--- src/rtl/minmax_pkg.sv ---
// Shared types for the streaming signed min/max tracker.
package minmax_pkg;
  localparam int WIDTH_C = 16;
  localparam int CNT_W_C = 16;

  typedef enum logic [1:0] {
    IDLE = 2'd0,
    ACC  = 2'd1,
    HOLD = 2'd2
  } state_t;

  // Fields are sized for the widest count; narrower builds use the low bits.
  typedef struct packed {
    logic signed [WIDTH_C-1:0] max;
    logic signed [WIDTH_C-1:0] min;
    logic        [CNT_W_C-1:0] max_idx;
    logic        [CNT_W_C-1:0] min_idx;
    logic        [CNT_W_C-1:0] count;
  } result_t;
endpackage

--- src/rtl/signed_comparator.sv ---
// Combinational two's-complement comparator: g = a > b, l = a < b.
module signed_comparator #(
  parameter int W = 16
) (
  input  logic signed [W-1:0] a_i,
  input  logic signed [W-1:0] b_i,
  output logic                g_o,
  output logic                l_o
);
  assign g_o = (a_i > b_i);
  assign l_o = (a_i < b_i);
endmodule

--- src/rtl/minmax_tracker.sv ---
// Windowed signed min/max/index/count tracker over a valid/ready stream.
// Optional running sum output when MINMAX_TRACKER_SUM_EN is defined.
module minmax_tracker
  import minmax_pkg::*;
#(
  parameter int WIDTH = WIDTH_C,
  parameter int CNT_W = CNT_W_C
) (
  input  logic                    clk,
  input  logic                    rst_n,
  input  logic                    clear,
  input  logic                    in_valid,
  output logic                    in_ready,
  input  logic signed [WIDTH-1:0] in_data,
  input  logic                    in_last,
  output logic                    out_valid,
  input  logic                    out_ready,
  output logic signed [WIDTH-1:0] out_max,
  output logic signed [WIDTH-1:0] out_min,
  output logic        [CNT_W-1:0] out_max_idx,
  output logic        [CNT_W-1:0] out_min_idx,
`ifdef MINMAX_TRACKER_SUM_EN
  output logic signed [WIDTH+CNT_W-1:0] out_sum,
`endif
  output logic        [CNT_W-1:0] out_count
);
  localparam logic [CNT_W_C-1:0] SAT = CNT_W_C'((33'd1 << CNT_W) - 33'd1);

  state_t  state_q, state_d;
  result_t run_q, run_d, out_q;
  logic    in_fire, out_fire, cnt_sat, max_gt, min_lt;

  assign in_ready  = (state_q != HOLD) && !clear;
  assign in_fire   = in_valid && in_ready;
  assign out_valid = (state_q == HOLD);
  assign out_fire  = out_valid && out_ready;
  assign cnt_sat   = (run_q.count == SAT);

  signed_comparator #(.W(WIDTH)) u_cmp_max (
    .a_i(in_data), .b_i(run_q.max), .g_o(max_gt), .l_o()
  );
  signed_comparator #(.W(WIDTH)) u_cmp_min (
    .a_i(in_data), .b_i(run_q.min), .g_o(), .l_o(min_lt)
  );

  // Strict compares keep the earlier index on ties; once saturated the count
  // stays put and doubles as the stamp for every later sample.
  always_comb begin
    run_d = run_q;
    if (state_q == IDLE) begin
      run_d.max     = in_data;
      run_d.min     = in_data;
      run_d.max_idx = '0;
      run_d.min_idx = '0;
      run_d.count   = CNT_W_C'(1);
    end else begin
      if (max_gt) begin
        run_d.max     = in_data;
        run_d.max_idx = run_q.count;
      end
      if (min_lt) begin
        run_d.min     = in_data;
        run_d.min_idx = run_q.count;
      end
      if (!cnt_sat) run_d.count = run_q.count + 1'b1;
    end
  end

  always_comb begin
    state_d = state_q;
    if (clear)                             state_d = IDLE;
    else if (in_fire)                      state_d = in_last ? HOLD : ACC;
    else if (state_q == HOLD && out_fire)  state_d = IDLE;
  end

  always_ff @(posedge clk or negedge rst_n) begin
    if (!rst_n) begin
      state_q <= IDLE;
      run_q   <= '0;
      out_q   <= '0;
    end else begin
      state_q <= state_d;
      if (in_fire)            run_q <= run_d;
      if (in_fire && in_last) out_q <= run_d;
    end
  end

  assign out_max     = out_q.max;
  assign out_min     = out_q.min;
  assign out_max_idx = out_q.max_idx[CNT_W-1:0];
  assign out_min_idx = out_q.min_idx[CNT_W-1:0];
  assign out_count   = out_q.count[CNT_W-1:0];

`ifdef MINMAX_TRACKER_SUM_EN
  logic signed [WIDTH+CNT_W-1:0] sum_q, sum_d, out_sum_q, smp_ext;

  assign smp_ext = {{CNT_W{in_data[WIDTH-1]}}, in_data};

  always_comb begin
    sum_d = sum_q;
    if (state_q == IDLE) sum_d = smp_ext;
    else if (!cnt_sat)   sum_d = sum_q + smp_ext;
  end

  always_ff @(posedge clk or negedge rst_n) begin
    if (!rst_n) begin
      sum_q     <= '0;
      out_sum_q <= '0;
    end else begin
      if (in_fire)            sum_q     <= sum_d;
      if (in_fire && in_last) out_sum_q <= sum_d;
    end
  end

  assign out_sum = out_sum_q;
`endif
endmodule

--- config.mk ---
export PLATFORM = ihp-sg13g2
export DESIGN_NAME = minmax_tracker
export DESIGN_NICKNAME = d
export VERILOG_FILES = /design/src/rtl/minmax_pkg.sv /design/src/rtl/signed_comparator.sv /design/src/rtl/minmax_tracker.sv
export SDC_FILE = /design/constraint.sdc
export NUM_CORES = 1
export LEC_CHECK = 0
export ABC_CLOCK_PERIOD_IN_PS = 2400
export BUFFER_PORTS_ARGS = -buffer_cell sg13g2_buf_4
export CAP_MARGIN = 40
export CORE_UTILIZATION = 30
export DETAILED_ROUTE_END_ITERATION = 12
export GPL_TIMING_DRIVEN = 0
export PLACE_DENSITY = 0.46
export SLEW_MARGIN = 15
export SYNTH_ARGS = -nofsm -noshare
export SYNTH_HDL_FRONTEND = slang
export SYNTH_SLANG_ARGS = --single-unit
--- constraint.sdc ---
create_clock -name clk -period 2.4 [get_ports clk]
set_clock_uncertainty 0.05 [all_clocks]
set_input_delay 0.48 -clock clk [delete_from_list [all_inputs] [get_ports clk]]
set_output_delay 0.48 -clock clk [all_outputs]
set_load 0.02 [all_outputs]
# After elaboration in Yosys (flattened, before gate mapping)
# Index checks and enable logic that the tools add are counted.
# W data, S select, Z words.
totals:
  word_cells: 35
  ff_bits: 162
classes:
  n_eq_ne: 3
  addsub: 1
  order_cmp: 2
  reduce_logical: 8
  n_mux: 10
op_table:
  columns: ["op", "n"]
  rows:
  - ["$mux W16", 5]
  - ["$mux W80", 1]
  - ["$add A16 B1 Y16 const B", 1]
  - ["$eq A16 B16 Y1 const B", 1]
  - ["$gt A16 B16 Y1", 1]
  - ["$lt A16 B16 Y1", 1]
  - ["$mux W2", 4]
  - ["$logic_and A1 B1 Y1", 5]
  - ["$reduce_bool A3 Y1", 1]
  - ["$eq A2 B2 Y1 const B", 1]
  - ["$logic_not A2 Y1", 1]
  - ["$ne A2 B2 Y1 const B", 1]
  - ["$logic_not A1 Y1", 1]

# Longest topological paths before layout
# Gate-level depths: netlist of the first run.
depth:
  word_depth: 6
  mapped_depth: 11
  depth_no_buf: 7

# Modules after synthesis
# From an unflattened synthesis of the first run, not the netlist that was laid out.
hier_totals:
  hier_cells: 876
  hier_area_um2: 14915.7
by_module_without_submodules:
  columns: ["module", "cells_each", "n_inst", "area_per_inst_um2", "seq_area_each_um2"]
  rows:
  - ["minmax_tracker", 744, 1, 13573.1, 7936.2]
  - ["signed_comparator", 66, 2, 671.3, 0.0]

# Worst setup path before layout of the first run
# OpenSTA, ideal clock, no wires.
synth_path:
  path_kind: "input to register"
  start: "input in_data[3]"
  end: "register run_q[55] (netlist bit)"
  t_arrival_ps: 1627
  cell_stages: 11
  n_path_buf: 4
  setup_ps: 122
  slack_ps: 601
  path_cell_list: "buf_2 inv_1 a221oi_1 o21ai_1 a221oi_1 o21ai_1 buf_1 o21ai_1 buf_4 buf_4 mux2_1"
synth_via:
  elab_chain_len: 3
synth_rtl:
  columns: ["item", "line_no", "rtl"]
  rows:
  - ["start, declared", "minmax_tracker.sv:14", "input logic signed [WIDTH-1:0] in_data,"]
  - ["$lt A16 B16 Y1", "signed_comparator.sv:11", "assign l_o = (a_i < b_i);"]
  - ["$mux W16", "minmax_tracker.sv:61", "if (min_lt) begin"]
  - ["$mux W80", "minmax_tracker.sv:50", "if (state_q == IDLE) begin"]
  - ["end signal, assigned", "minmax_tracker.sv:83", "if (in_fire) run_q <= run_d;"]
  - ["end, declared", "minmax_tracker.sv:30", "result_t run_q, run_d, out_q;"]
# Every way passes these cells.
# A chain may end at the register's enable or synchronous reset.

# Worst setup path in the final report of the first run
layout_path:
  start: "input in_data[14]"
  end: "register out_q, in the netlist out_min[10]"
layout_via:
  elab_chain_len: 3
layout_rtl:
  columns: ["item", "line_no", "rtl"]
  rows:
  - ["$lt A16 B16 Y1", "signed_comparator.sv:11", null]
  - ["$mux W16", "minmax_tracker.sv:61", null]
  - ["$mux W80", "minmax_tracker.sv:50", null]
  - ["end signal, assigned", "minmax_tracker.sv:84", "if (in_fire && in_last) out_q <= run_d;"]
  - ["end, declared", "minmax_tracker.sv:30", null]
# Every way passes these cells.

==> results of run 1 <==
==> worst paths after layout <==
kind	start	endpoint	slack [ns]	cells after the start
worst min register to register	out_count[3]	out_count[3]	0.23	2
worst max-delay path	in_data[14]	out_min[10]	0.21	13
min in group asynchronous	rst_n	run_q[71]	0.73	3
worst max register to register	state_q[0]	run_q[46]	0.23	10
max in group asynchronous	rst_n	out_min_idx[9]	0.86	6
worst min-delay path	clear	state_q[1]	0.21	2
==> registers in the layout (all words and copies together) (netlist names) <==
name	flops
run_q	80
out_count	16
out_max	16
out_max_idx	16
out_min	16
out_min_idx	16
state_q	2
==> final cells by class <==
class | count | area, sq um
fillers | 3377 | 32700
clock buffers | 49 | 1500
plain buffers | 108 | 963
clock inverters | 2 | 10.9
repair buffers | 191 | 2040
flip-flops and latches | 162 | 7940
inverters | 60 | 327
multi-input cells | 660 | 6770
==> routing by layer <==
layer,global-route usage,share of wire,vias to the layer above
Metal5,0,0,-
Metal4,0.00110,0.017,0
Metal3,0.142,0.48,112
Metal2,0.196,0.51,3638
Metal1,-,-,4010
==> cells in the mapped netlist (2+ instances only) <==
master,number,area [sq um]
a21o_1,35,445
a21oi_1,24,218
a221oi_1,8,116
a22oi_1,11,119
and2_1,41,372
and4_1,2,29.0
buf_1,56,406
buf_2,38,345
buf_4,13,189
dfrbpq_1,162,7940
inv_1,60,327
mux2_1,46,835
nand2_1,83,602
nand2b_1,18,163
nand3_1,86,780
nand3b_1,17,216
nand4_1,56,610
nor2_1,28,203
nor2_2,3,32.7
nor2b_1,30,272
nor3_1,8,72.6
nor3_2,3,49.0
o21ai_1,121,1100
or2_1,6,54.4
or3_1,3,38.1
or4_1,2,29.0
xnor2_1,16,232
xor2_1,10,145
==> worst reg2reg max path, delay by kind of cell, from the launching register on <==
family | cells | stage delay (ns)
AO/OA/AOI/OAI | 1 | 0.06
buffers and inverters | 4 | 0.77
flip-flops | 1 | 0.22
AND/OR/NAND/NOR | 5 | 0.93
==> cells in the final DEF, fill, tap and decap left out, types with 2 or more instances in the layout <==
master      n
a21o_1     35
a21oi_1    24
a221oi_1    8
a22oi_1    11
and2_1     41
and4_1      2
buf_1     155
buf_16     16
buf_2      40
buf_4     103
buf_8      34
dfrbpq_1  162
inv_1      62
mux2_1     46
nand2_1    83
nand2b_1   18
nand3_1    86
nand3b_1   17
nand4_1    56
nor2_1     28
nor2_2      3
nor2b_1    30
nor3_1      8
nor3_2      3
o21ai_1   121
or2_1       6
or3_1       3
or4_1       2
xnor2_1    16
xor2_1     10
==> metrics by stage <==
step	power (W)	instances	cell area, sq um	setup TNS [ns]	setup slack [ns]
floorplan	0.00524	990	16000	0	0.601
global placement	0.00588	1080	17300	0	0.239
detailed placement	0.00598	1181	18000	-3.75	-0.201
CTS	0.00892	1232	19600	0	0.186
global route	0.00922	1232	19600	0	0.0896
finish	0.00888	1232	19600	0	0.213
==> logic make-up after synthesis <==
family / Yosys count / share of synthesized area
muxes: 46 / 0.0522
DFF: 162 / 0.496
AOI/OAI and AO/OA: 200 / 0.126
xor gates and xnor gates: 26 / 0.0236
and+or+nand+nor: 388 / 0.222
buffers and inverters: 168 / 0.0807
==> power groups by stage <==
| stage | combinational [W] | clock (W) | sequential, W |
|---|---|---|---|
| global placement | 0.00147 | 0 | 0.00441 |
| floorplan | 0.000789 | 0 | 0.00445 |
| detailed placement | 0.00158 | 0 | 0.00440 |
| global route | 0.00173 | 0.00308 | 0.00441 |
| CTS | 0.00159 | 0.00296 | 0.00437 |
| finish | 0.00158 | 0.00293 | 0.00437 |
==> flow_summary.json, run 1 <==
{
  "status": "finished with violations",
  "violations": "max-fanout violations",
  "period_needed_ns": 2.19,
  "io_buffers": 90,
  "cp_slowest_cell": "o21ai_1",
  "synthCells": 990,
  "hold_ws_ns": 0.207,
  "ys_warn_count": 1,
  "worstMarginPinSlew_ns": 0.358,
  "max_cap_violations": 0,
  "cts_setup_buffers": 0,
  "path_buf_inv": 7,
  "grt_overflow_total": 0,
  "grt_pass1_wl_mm": 65.5,
  "clk_path_buf_depth": 3,
  "dieArea_sq_um": 70700,
  "wl_metal4_microns": 762,
  "drive_above_1_share": 0.162,
  "vdd_drop_max_v": 0.0124,
  "n_tap_cell": 0,
  "first_pass_iters": 4,
  "drt-initial-drc-count": 407,
  "max_freq_ghz": 0.457,
  "clk_pin_slew_ns": 0.03,
  "avgViaCountPerCell": 6.30,
  "metal3WireLength_mm": 21.1,
  "setup_viol": 0,
  "start_kind": "input pin",
  "ctsHoldBuffers": 0,
  "power_density_nw_per_um2": 454,
  "wl_metal2_mm": 22.5,
  "first_global_vias": 8499,
  "fin_crit_sh": 0.911,
  "syn_avg_cell_area_sq_um": 16.2,
  "design.core.area_sq_um": 52300,
  "drt-wirelength-per-cell_microns": 35.9,
  "yosysSeqAreaShare": 0.496,
  "routabilityCongestion": 0.464,
  "crit_fanout": 8,
  "htreeDepth": 5,
  "antenna_found_initial": 0,
  "die_x_microns": 266,
  "final_util": 0.374,
  "p_comb_frac": 0.178,
  "num_rows": 60,
  "swShare": 0.229,
  "drc_errors": 0,
  "p_leak_nw": 2150,
  "start_util": 0.306,
  "rsz0062_at_grt": "no",
  "clock-root-buffer": "buf_8",
  "numCtsBuffers": 49,
  "hold_violations": 0,
  "vias": 7760,
  "ys_types": 32,
  "worstSetupPathType": "input pin to register",
  "pwr-share-clk": 0.330,
  "grtUsageTotal": 0.0836,
  "cts_resized": 0,
  "path_cells": "buf_4 > buf_1 > xnor2_1 > nand4_1 > o21ai_1 > o21ai_1 > buf_1 > buf_4 > buf_1 > buf_2 > buf_1 > o21ai_1 > nand3_1",
  "grt_max_degree": 17,
  "antenna_cells": 0,
  "crit_family": "buffers and inverters",
  "drv_fanout": 1,
  "worstPathArrival_ns": 2.38,
  "syn_nets": 1012,
  "end_kind": "register",
  "p_seq_frac": 0.492,
  "clock-sinks": 162,
  "die_h_microns": 266,
  "nets": 1254,
  "cts_tree": "built",
  "maxSlewHeadroom": 0.857,
  "slew_viol_final": 0,
  "clk_latency_ns": 0.37,
  "ant_nets": 0,
  "p_int_w": 0.00685,
  "routed_wl_mm": 44.3,
  "synthFlopType": "dfrbpq_1",
  "min_path_type": "input pin to register",
  "num_io_pins": 104,
  "critPathMaxStageDelay_ns": 0.25,
  "area_delta_synth_final_pct": 22.2,
  "switchingPower_w": 0.00203,
  "detailed_place_hpwl_mm": 35.1,
  "syn-cell-area_sq_um": 16000,
  "ys_seq_elements": 162,
  "required_ns": 2.60,
  "crit_path_frequent_cell": "buf_1"
}
(Power assumes the default switching activity.)
==> run 2, diff against run 1 <==
==> constraint.sdc (replaced) <==
create_clock -name clk -period 2.4 [get_ports clk]
set_clock_uncertainty 0.05 [all_clocks]
set_input_delay 0.12 -clock clk [delete_from_list [all_inputs] [get_ports clk]]
set_output_delay 0.12 -clock clk [all_outputs]
set_load 0.02 [all_outputs]
==> run 2 against run 1 <==
- maximum frequency shrank 1.8%
- highest routed layer unchanged
- final cell count grew 1.6%
- the run still ends with max-fanout violations unresolved
- total power grew 0.23%
- worst hold slack lost 0.11 ns
- design area grew 1.7%
- routed wire length grew 0.26%
- sequential share of layout area shrank 0.66 points
- die area is the same
- global-route usage is essentially flat
- critical path depth shrank 1
==> flow_summary.json, run 2 (synthesized netlist as in run 1, its figures left out) <==
{
  "die_x_microns": 266,
  "largest_reg_flops": 80,
  "grt_pass1_wl_mm": 65.9,
  "swShare": 0.229,
  "largest-register": "run_q",
  "drt-wirelength-per-cell_microns": 35.5,
  "end_kind": "register",
  "ant_nets": 0,
  "slew_viol_final": 0,
  "metal4_usage": 0.00110,
  "power_density_nw_per_um2": 448,
  "vdd_drop_max_v": 0.0124,
  "design.core.area_sq_um": 52300,
  "dieArea_sq_um": 70700,
  "hold_violations": 0,
  "grt_max_degree": 17,
  "nets": 1274,
  "max_cap_violations": 0,
  "switchingPower_w": 0.00203,
  "io_buffers": 90,
  "first_pass_iters": 4,
  "crit_path_frequent_cell": "buf_1",
  "p_comb_frac": 0.180,
  "grt_use_metal2": 0.197,
  "grtUsageTotal": 0.0840,
  "detailed_place_hpwl_mm": 35.1,
  "cts_tree": "built",
  "final_common_cell": "dfrbpq_1",
  "fillerInstances": 3362,
  "grt_overflow_total": 0,
  "status": "finished with violations",
  "fin_crit_sh": 0.928,
  "p_total_w": 0.00890,
  "num_rows": 60,
  "crit_fanout": 8,
  "drv_fanout": 1,
  "area_delta_synth_final_pct": 24.3,
  "antenna_found_initial": 0,
  "clk_pin_slew_ns": 0.03,
  "antenna_cells": 0,
  "clock-root-buffer": "buf_8",
  "post-place-cells": 1181,
  "crit_family": "buffers and inverters",
  "hold_ws_ns": 0.0990,
  "final_cell_area_sq_um": 19900,
  "drt-initial-drc-count": 433,
  "max_freq_ghz": 0.449,
  "place_area_sq_um": 18000,
  "first_global_vias": 8593,
  "avgViaCountPerCell": 6.31,
  "clock-sinks": 162,
  "clk_path_buf_depth": 3,
  "num_io_pins": 104,
  "path_cells": "nor2b_1 > nor2_1 > and2_1 > buf_1 > and2_1 > buf_1 > buf_2 > buf_1 > buf_2 > buf_1 > nand4_1 > nand3_1",
  "drc_errors": 0,
  "worstSetupPathType": "register to register",
  "die_h_microns": 266,
  "period_needed_ns": 2.23,
  "n_tap_cell": 0,
  "clk_latency_ns": 0.37,
  "start_kind": "register",
  "drive_above_1_share": 0.159,
  "rsz0062_at_grt": "no",
  "violations": "max-fanout violations",
  "worstPathArrival_ns": 2.43,
  "layout_common_cells": "162 x dfrbpq_1, 156 x buf_1, 121 x o21ai_1",
  "pwr-share-clk": 0.330,
  "gr-usage-metal3": 0.143,
  "busiest_layer": "Metal2",
  "path_buf_inv": 6,
  "setup_tns_ns": 0,
  "setup_viol": 0,
  "routabilityCongestion": 0.464,
  "p_seq_frac": 0.490,
  "htreeDepth": 5,
  "start_util": 0.306,
  "p_leak_nw": 2140,
  "numCtsBuffers": 49,
  "vias": 7894,
  "routed_wl_mm": 44.4,
  "critPathMaxStageDelay_ns": 0.27,
  "cp_slowest_cell": "buf_1",
  "min_path_type": "input pin to register",
  "fin_cells": 1252,
  "p_int_w": 0.00686,
  "worstMarginPinSlew_ns": 0.351,
  "maxSlewHeadroom": 0.860,
  "required_ns": 2.60
}
[run 2: changes by cell type in the layout (fill, tap and decap cells not counted)]
cell           change
dlygate4sd3_1     +20
buf_1              +1
buf_2              -1
[run 2: worst paths after layout]
path | from | end | slack (ns) | cells past startpoint
max reg2reg | state_q[0] | out_min[3] | 0.17 | 12
max in group asynchronous | rst_n | out_min_idx[9] | 1.24 | 6
min reg2reg | out_count[3] | out_count[3] | 0.23 | 2
min | in_valid | run_q[64] | 0.1 | 4
min in group asynchronous | rst_n | run_q[71] | 0.35 | 3
max | state_q[0] | out_min[3] | 0.17 | 12
[run 2: timing repair]
action,4_1_cts,5_1_grt
setup endpoints to repair,0,7
hold buffers,20,0
endpoints found under the hold margin,33,0
resized for setup,0,1
setup buffers,0,0
[run 2: power by group through the flow]
stage               sequential [W]  clock (W)  combinational [W]
global route               0.00441    0.00308            0.00175
global placement           0.00441          0            0.00147
floorplan                  0.00445          0           0.000789
detailed placement         0.00440          0            0.00158
CTS                        0.00437    0.00296            0.00161
finish                     0.00437    0.00293            0.00160
[run 2: area by class of cell]
| type | count | area (sq um) | share of cell area |
|---|---|---|---|
| Inverter | 60 | 327 | 0.0164 |
| Clock buffer | 49 | 1500 | 0.0757 |
| Buffer | 108 | 963 | 0.0485 |
| Timing Repair Buffer | 211 | 2370 | 0.119 |
| Sequential cell | 162 | 7940 | 0.399 |
| Clock inverter | 2 | 10.9 | 0.000548 |
| Multi-Input combinational cell | 660 | 6770 | 0.341 |
[run 2: worst reg2reg max path, stage delays in order, from the launching register on]
cell	delay, ns
dfrbpq_1	0.21
nor2b_1	0.10
nor2_1	0.19
and2_1	0.13
buf_1	0.11
and2_1	0.10
buf_1	0.15
buf_2	0.14
buf_1	0.20
buf_2	0.19
buf_1	0.28
nand4_1	0.18
nand3_1	0.07
[run 2: stage by stage]
stage	util	setup slack (ns)
3_5_place_dp	0.345	0.159
4_1_cts	0.380	0.150
5_1_grt	0.380	0.00701
2_1_floorplan	-	0.921
6_report	0.380	0.172
3_3_place_gp	0.331	0.532
[run 2: per-layer routing]
metal	up-vias	wire [microns]
Metal5	-	0
Metal4	0	928
Metal3	135	21100
Metal2	3707	22400
Metal1	4052	-
==> run 3, diff against run 2 <==
Settings changed: GPL_TIMING_DRIVEN 0 to default, PLACE_DENSITY 0.46 to 0.58.
==> run 3 against run 2 <==
- the flow still finishes with violations (max-fanout violations)
- global-route usage fell by 1.8 points
- sequential cell count did not move
- count of clock-buffer cells in the layout did not move
- critical path depth did not move
- worst hold slack got worse by 0.050 ns
- sequential share of layout area rose by 1.0 points
- via count fell by 5.3%
- final cell count fell by 4.6%
- sequential power barely moved
- non-clock buffer count fell by 57
==> flow_summary.json, run 3 (synthesized netlist as in run 1, its figures left out) <==
{
  "status": "finished with violations",
  "violations": "max-fanout violations",
  "maxSlewHeadroom": 0.815,
  "htreeDepth": 5,
  "clock-sinks": 162,
  "final_util": 0.371,
  "pre_cts_slack_ns": 0.355,
  "layout_common_cells": "162 x dfrbpq_1, 134 x buf_1, 121 x o21ai_1",
  "path_cells": "dlygate4sd3_1 > buf_4 > buf_1 > nor2b_1 > nor3_1 > or3_1 > nand4_1 > a221oi_1 > nor3_2 > buf_4 > buf_2 > o21ai_1",
  "max_cap_violations": 0,
  "first_pass_iters": 4,
  "p_comb_frac": 0.163,
  "setup_viol": 0,
  "avgViaCountPerCell": 6.26,
  "grtUsageTotal": 0.0657,
  "multi_input_area_sq_um": 6770,
  "area_delta_synth_final_pct": 21.2,
  "routabilityCongestion": 0.475,
  "pwr-share-clk": 0.332,
  "clock-root-buffer": "buf_8",
  "drive_above_1_share": 0.138,
  "crit_path_frequent_cell": "buf_4",
  "final_common_cell": "dfrbpq_1",
  "die_x_microns": 266,
  "crit_fanout": 8,
  "clk_latency_ns": 0.37,
  "grt_max_degree": 17,
  "io_buffers": 103,
  "max_freq_ghz": 0.486,
  "required_ns": 2.59,
  "cts_resized": 0,
  "critPathMaxStageDelay_ns": 0.42,
  "detailed_place_hpwl_mm": 27.2,
  "swShare": 0.216,
  "p_leak_nw": 2170,
  "drt-initial-drc-count": 408,
  "rsz0062_at_grt": "no",
  "antenna_found_initial": 0,
  "worstMarginPinSlew_ns": 0.464,
  "worstSetupPathType": "input pin to register",
  "numCtsBuffers": 49,
  "power_density_nw_per_um2": 448,
  "routed_wl_mm": 34.8,
  "first_global_vias": 7967,
  "vias": 7476,
  "p_seq_frac": 0.505,
  "cts_setup_buffers": 0,
  "die_h_microns": 266,
  "setup_slack_ns": 0.342,
  "end_kind": "register",
  "n_tap_cell": 0,
  "num_io_pins": 104,
  "largest_reg_flops": 80,
  "hold_violations": 0,
  "p_int_w": 0.00680,
  "dieArea_sq_um": 70700,
  "drt-wirelength-per-cell_microns": 29.1,
  "grt_pass1_wl_mm": 54.3,
  "drc_errors": 0,
  "switchingPower_w": 0.00188,
  "start_util": 0.306,
  "fin_crit_sh": 0.857,
  "period_needed_ns": 2.06,
  "worstPathArrival_ns": 2.25,
  "cp_slowest_cell": "a221oi_1",
  "largest-register": "run_q",
  "ctsHoldBuffers": 19,
  "clk_path_buf_depth": 3,
  "start_kind": "input pin",
  "num_rows": 60,
  "vdd_drop_max_v": 0.0104,
  "min_path_type": "input pin to asynchronous set/reset pin",
  "slew_viol_final": 0,
  "setup_tns_ns": 0,
  "grt_overflow_total": 0,
  "path_buf_inv": 5,
  "ff_latch_area_sq_um": 7940,
  "antenna_cells": 0,
  "design.core.area_sq_um": 52300,
  "drv_fanout": 1,
  "ant_nets": 0,
  "crit_family": "buffers and inverters",
  "cts_tree": "built",
  "nets": 1217,
  "clk_pin_slew_ns": 0.03,
  "fillerInstances": 3350
}
==> run 3: cell types whose count changed in the layout (fill, tap and decap cells not counted), sizes merged <==
cell / change
buf: -56
dlygate4sd3: -1
==> run 3: worst register-to-register path, stage delays in order (launching register included) <==
cell and delay (ns):
dfrbpq_1 0.22, nor2b_1 0.06, or4_1 0.22, nor3_1 0.16
o21ai_1 0.11, o21ai_1 0.40, buf_1 0.23, buf_1 0.17
mux2_1 0.19, a21o_1 0.12
==> run 3: worst paths after layout <==
path                         startpoint        endpoint  slack [ns]  cells past startpoint
hold / removal                    rst_n  out_min_idx[2]        0.05                      2
setup / recovery             in_data[2]       run_q[38]        0.34                     12
setup reg to reg              run_q[59]  out_min_idx[8]        0.36                      9
hold reg to reg            out_count[4]    out_count[4]        0.23                      2
max in group asynchronous         rst_n     out_min[10]        1.58                      5
min in group clk             in_data[8]       run_q[72]        0.06                      3
==> run 3: power by group through the flow <==
stage	clock network, W	logic, W	registers, W
final	0.00288	0.00141	0.00438
after global routing	0.00304	0.00155	0.00443
after CTS	0.00291	0.00143	0.00439
after detailed placement	0	0.00140	0.00442
after global placement	0	0.00140	0.00441
after floorplan	0	0.000789	0.00445
==> run 3: through the flow <==
stage	std cells	power, W	hold slack, ns	area (sq um)
2_1_floorplan	990	0.00524	0.126	16000
3_3_place_gp	1125	0.00581	0.210	17600
3_5_place_dp	1125	0.00582	0.208	17600
4_1_cts	1195	0.00873	0.0307	19400
5_1_grt	1195	0.00902	0.0325	19400
6_report	1195	0.00868	0.0492	19400
==> run 3: per-layer routing <==
metal / up-vias / track usage / wire length (microns)
Metal5: - / 0 / 0
Metal4: 0 / 0.000305 / 515
Metal3: 101 / 0.113 / 16500
Metal2: 3439 / 0.153 / 17800
Metal1: 3936 / - / -
==> run 3: cell type report <==
cell class,instances,area share
clock buffer,49,0.0776
clock inverter,2,0.000562
sequential,162,0.409
multi-input combinational,660,0.349
inverter,60,0.0168
timing repair buffer,262,0.146
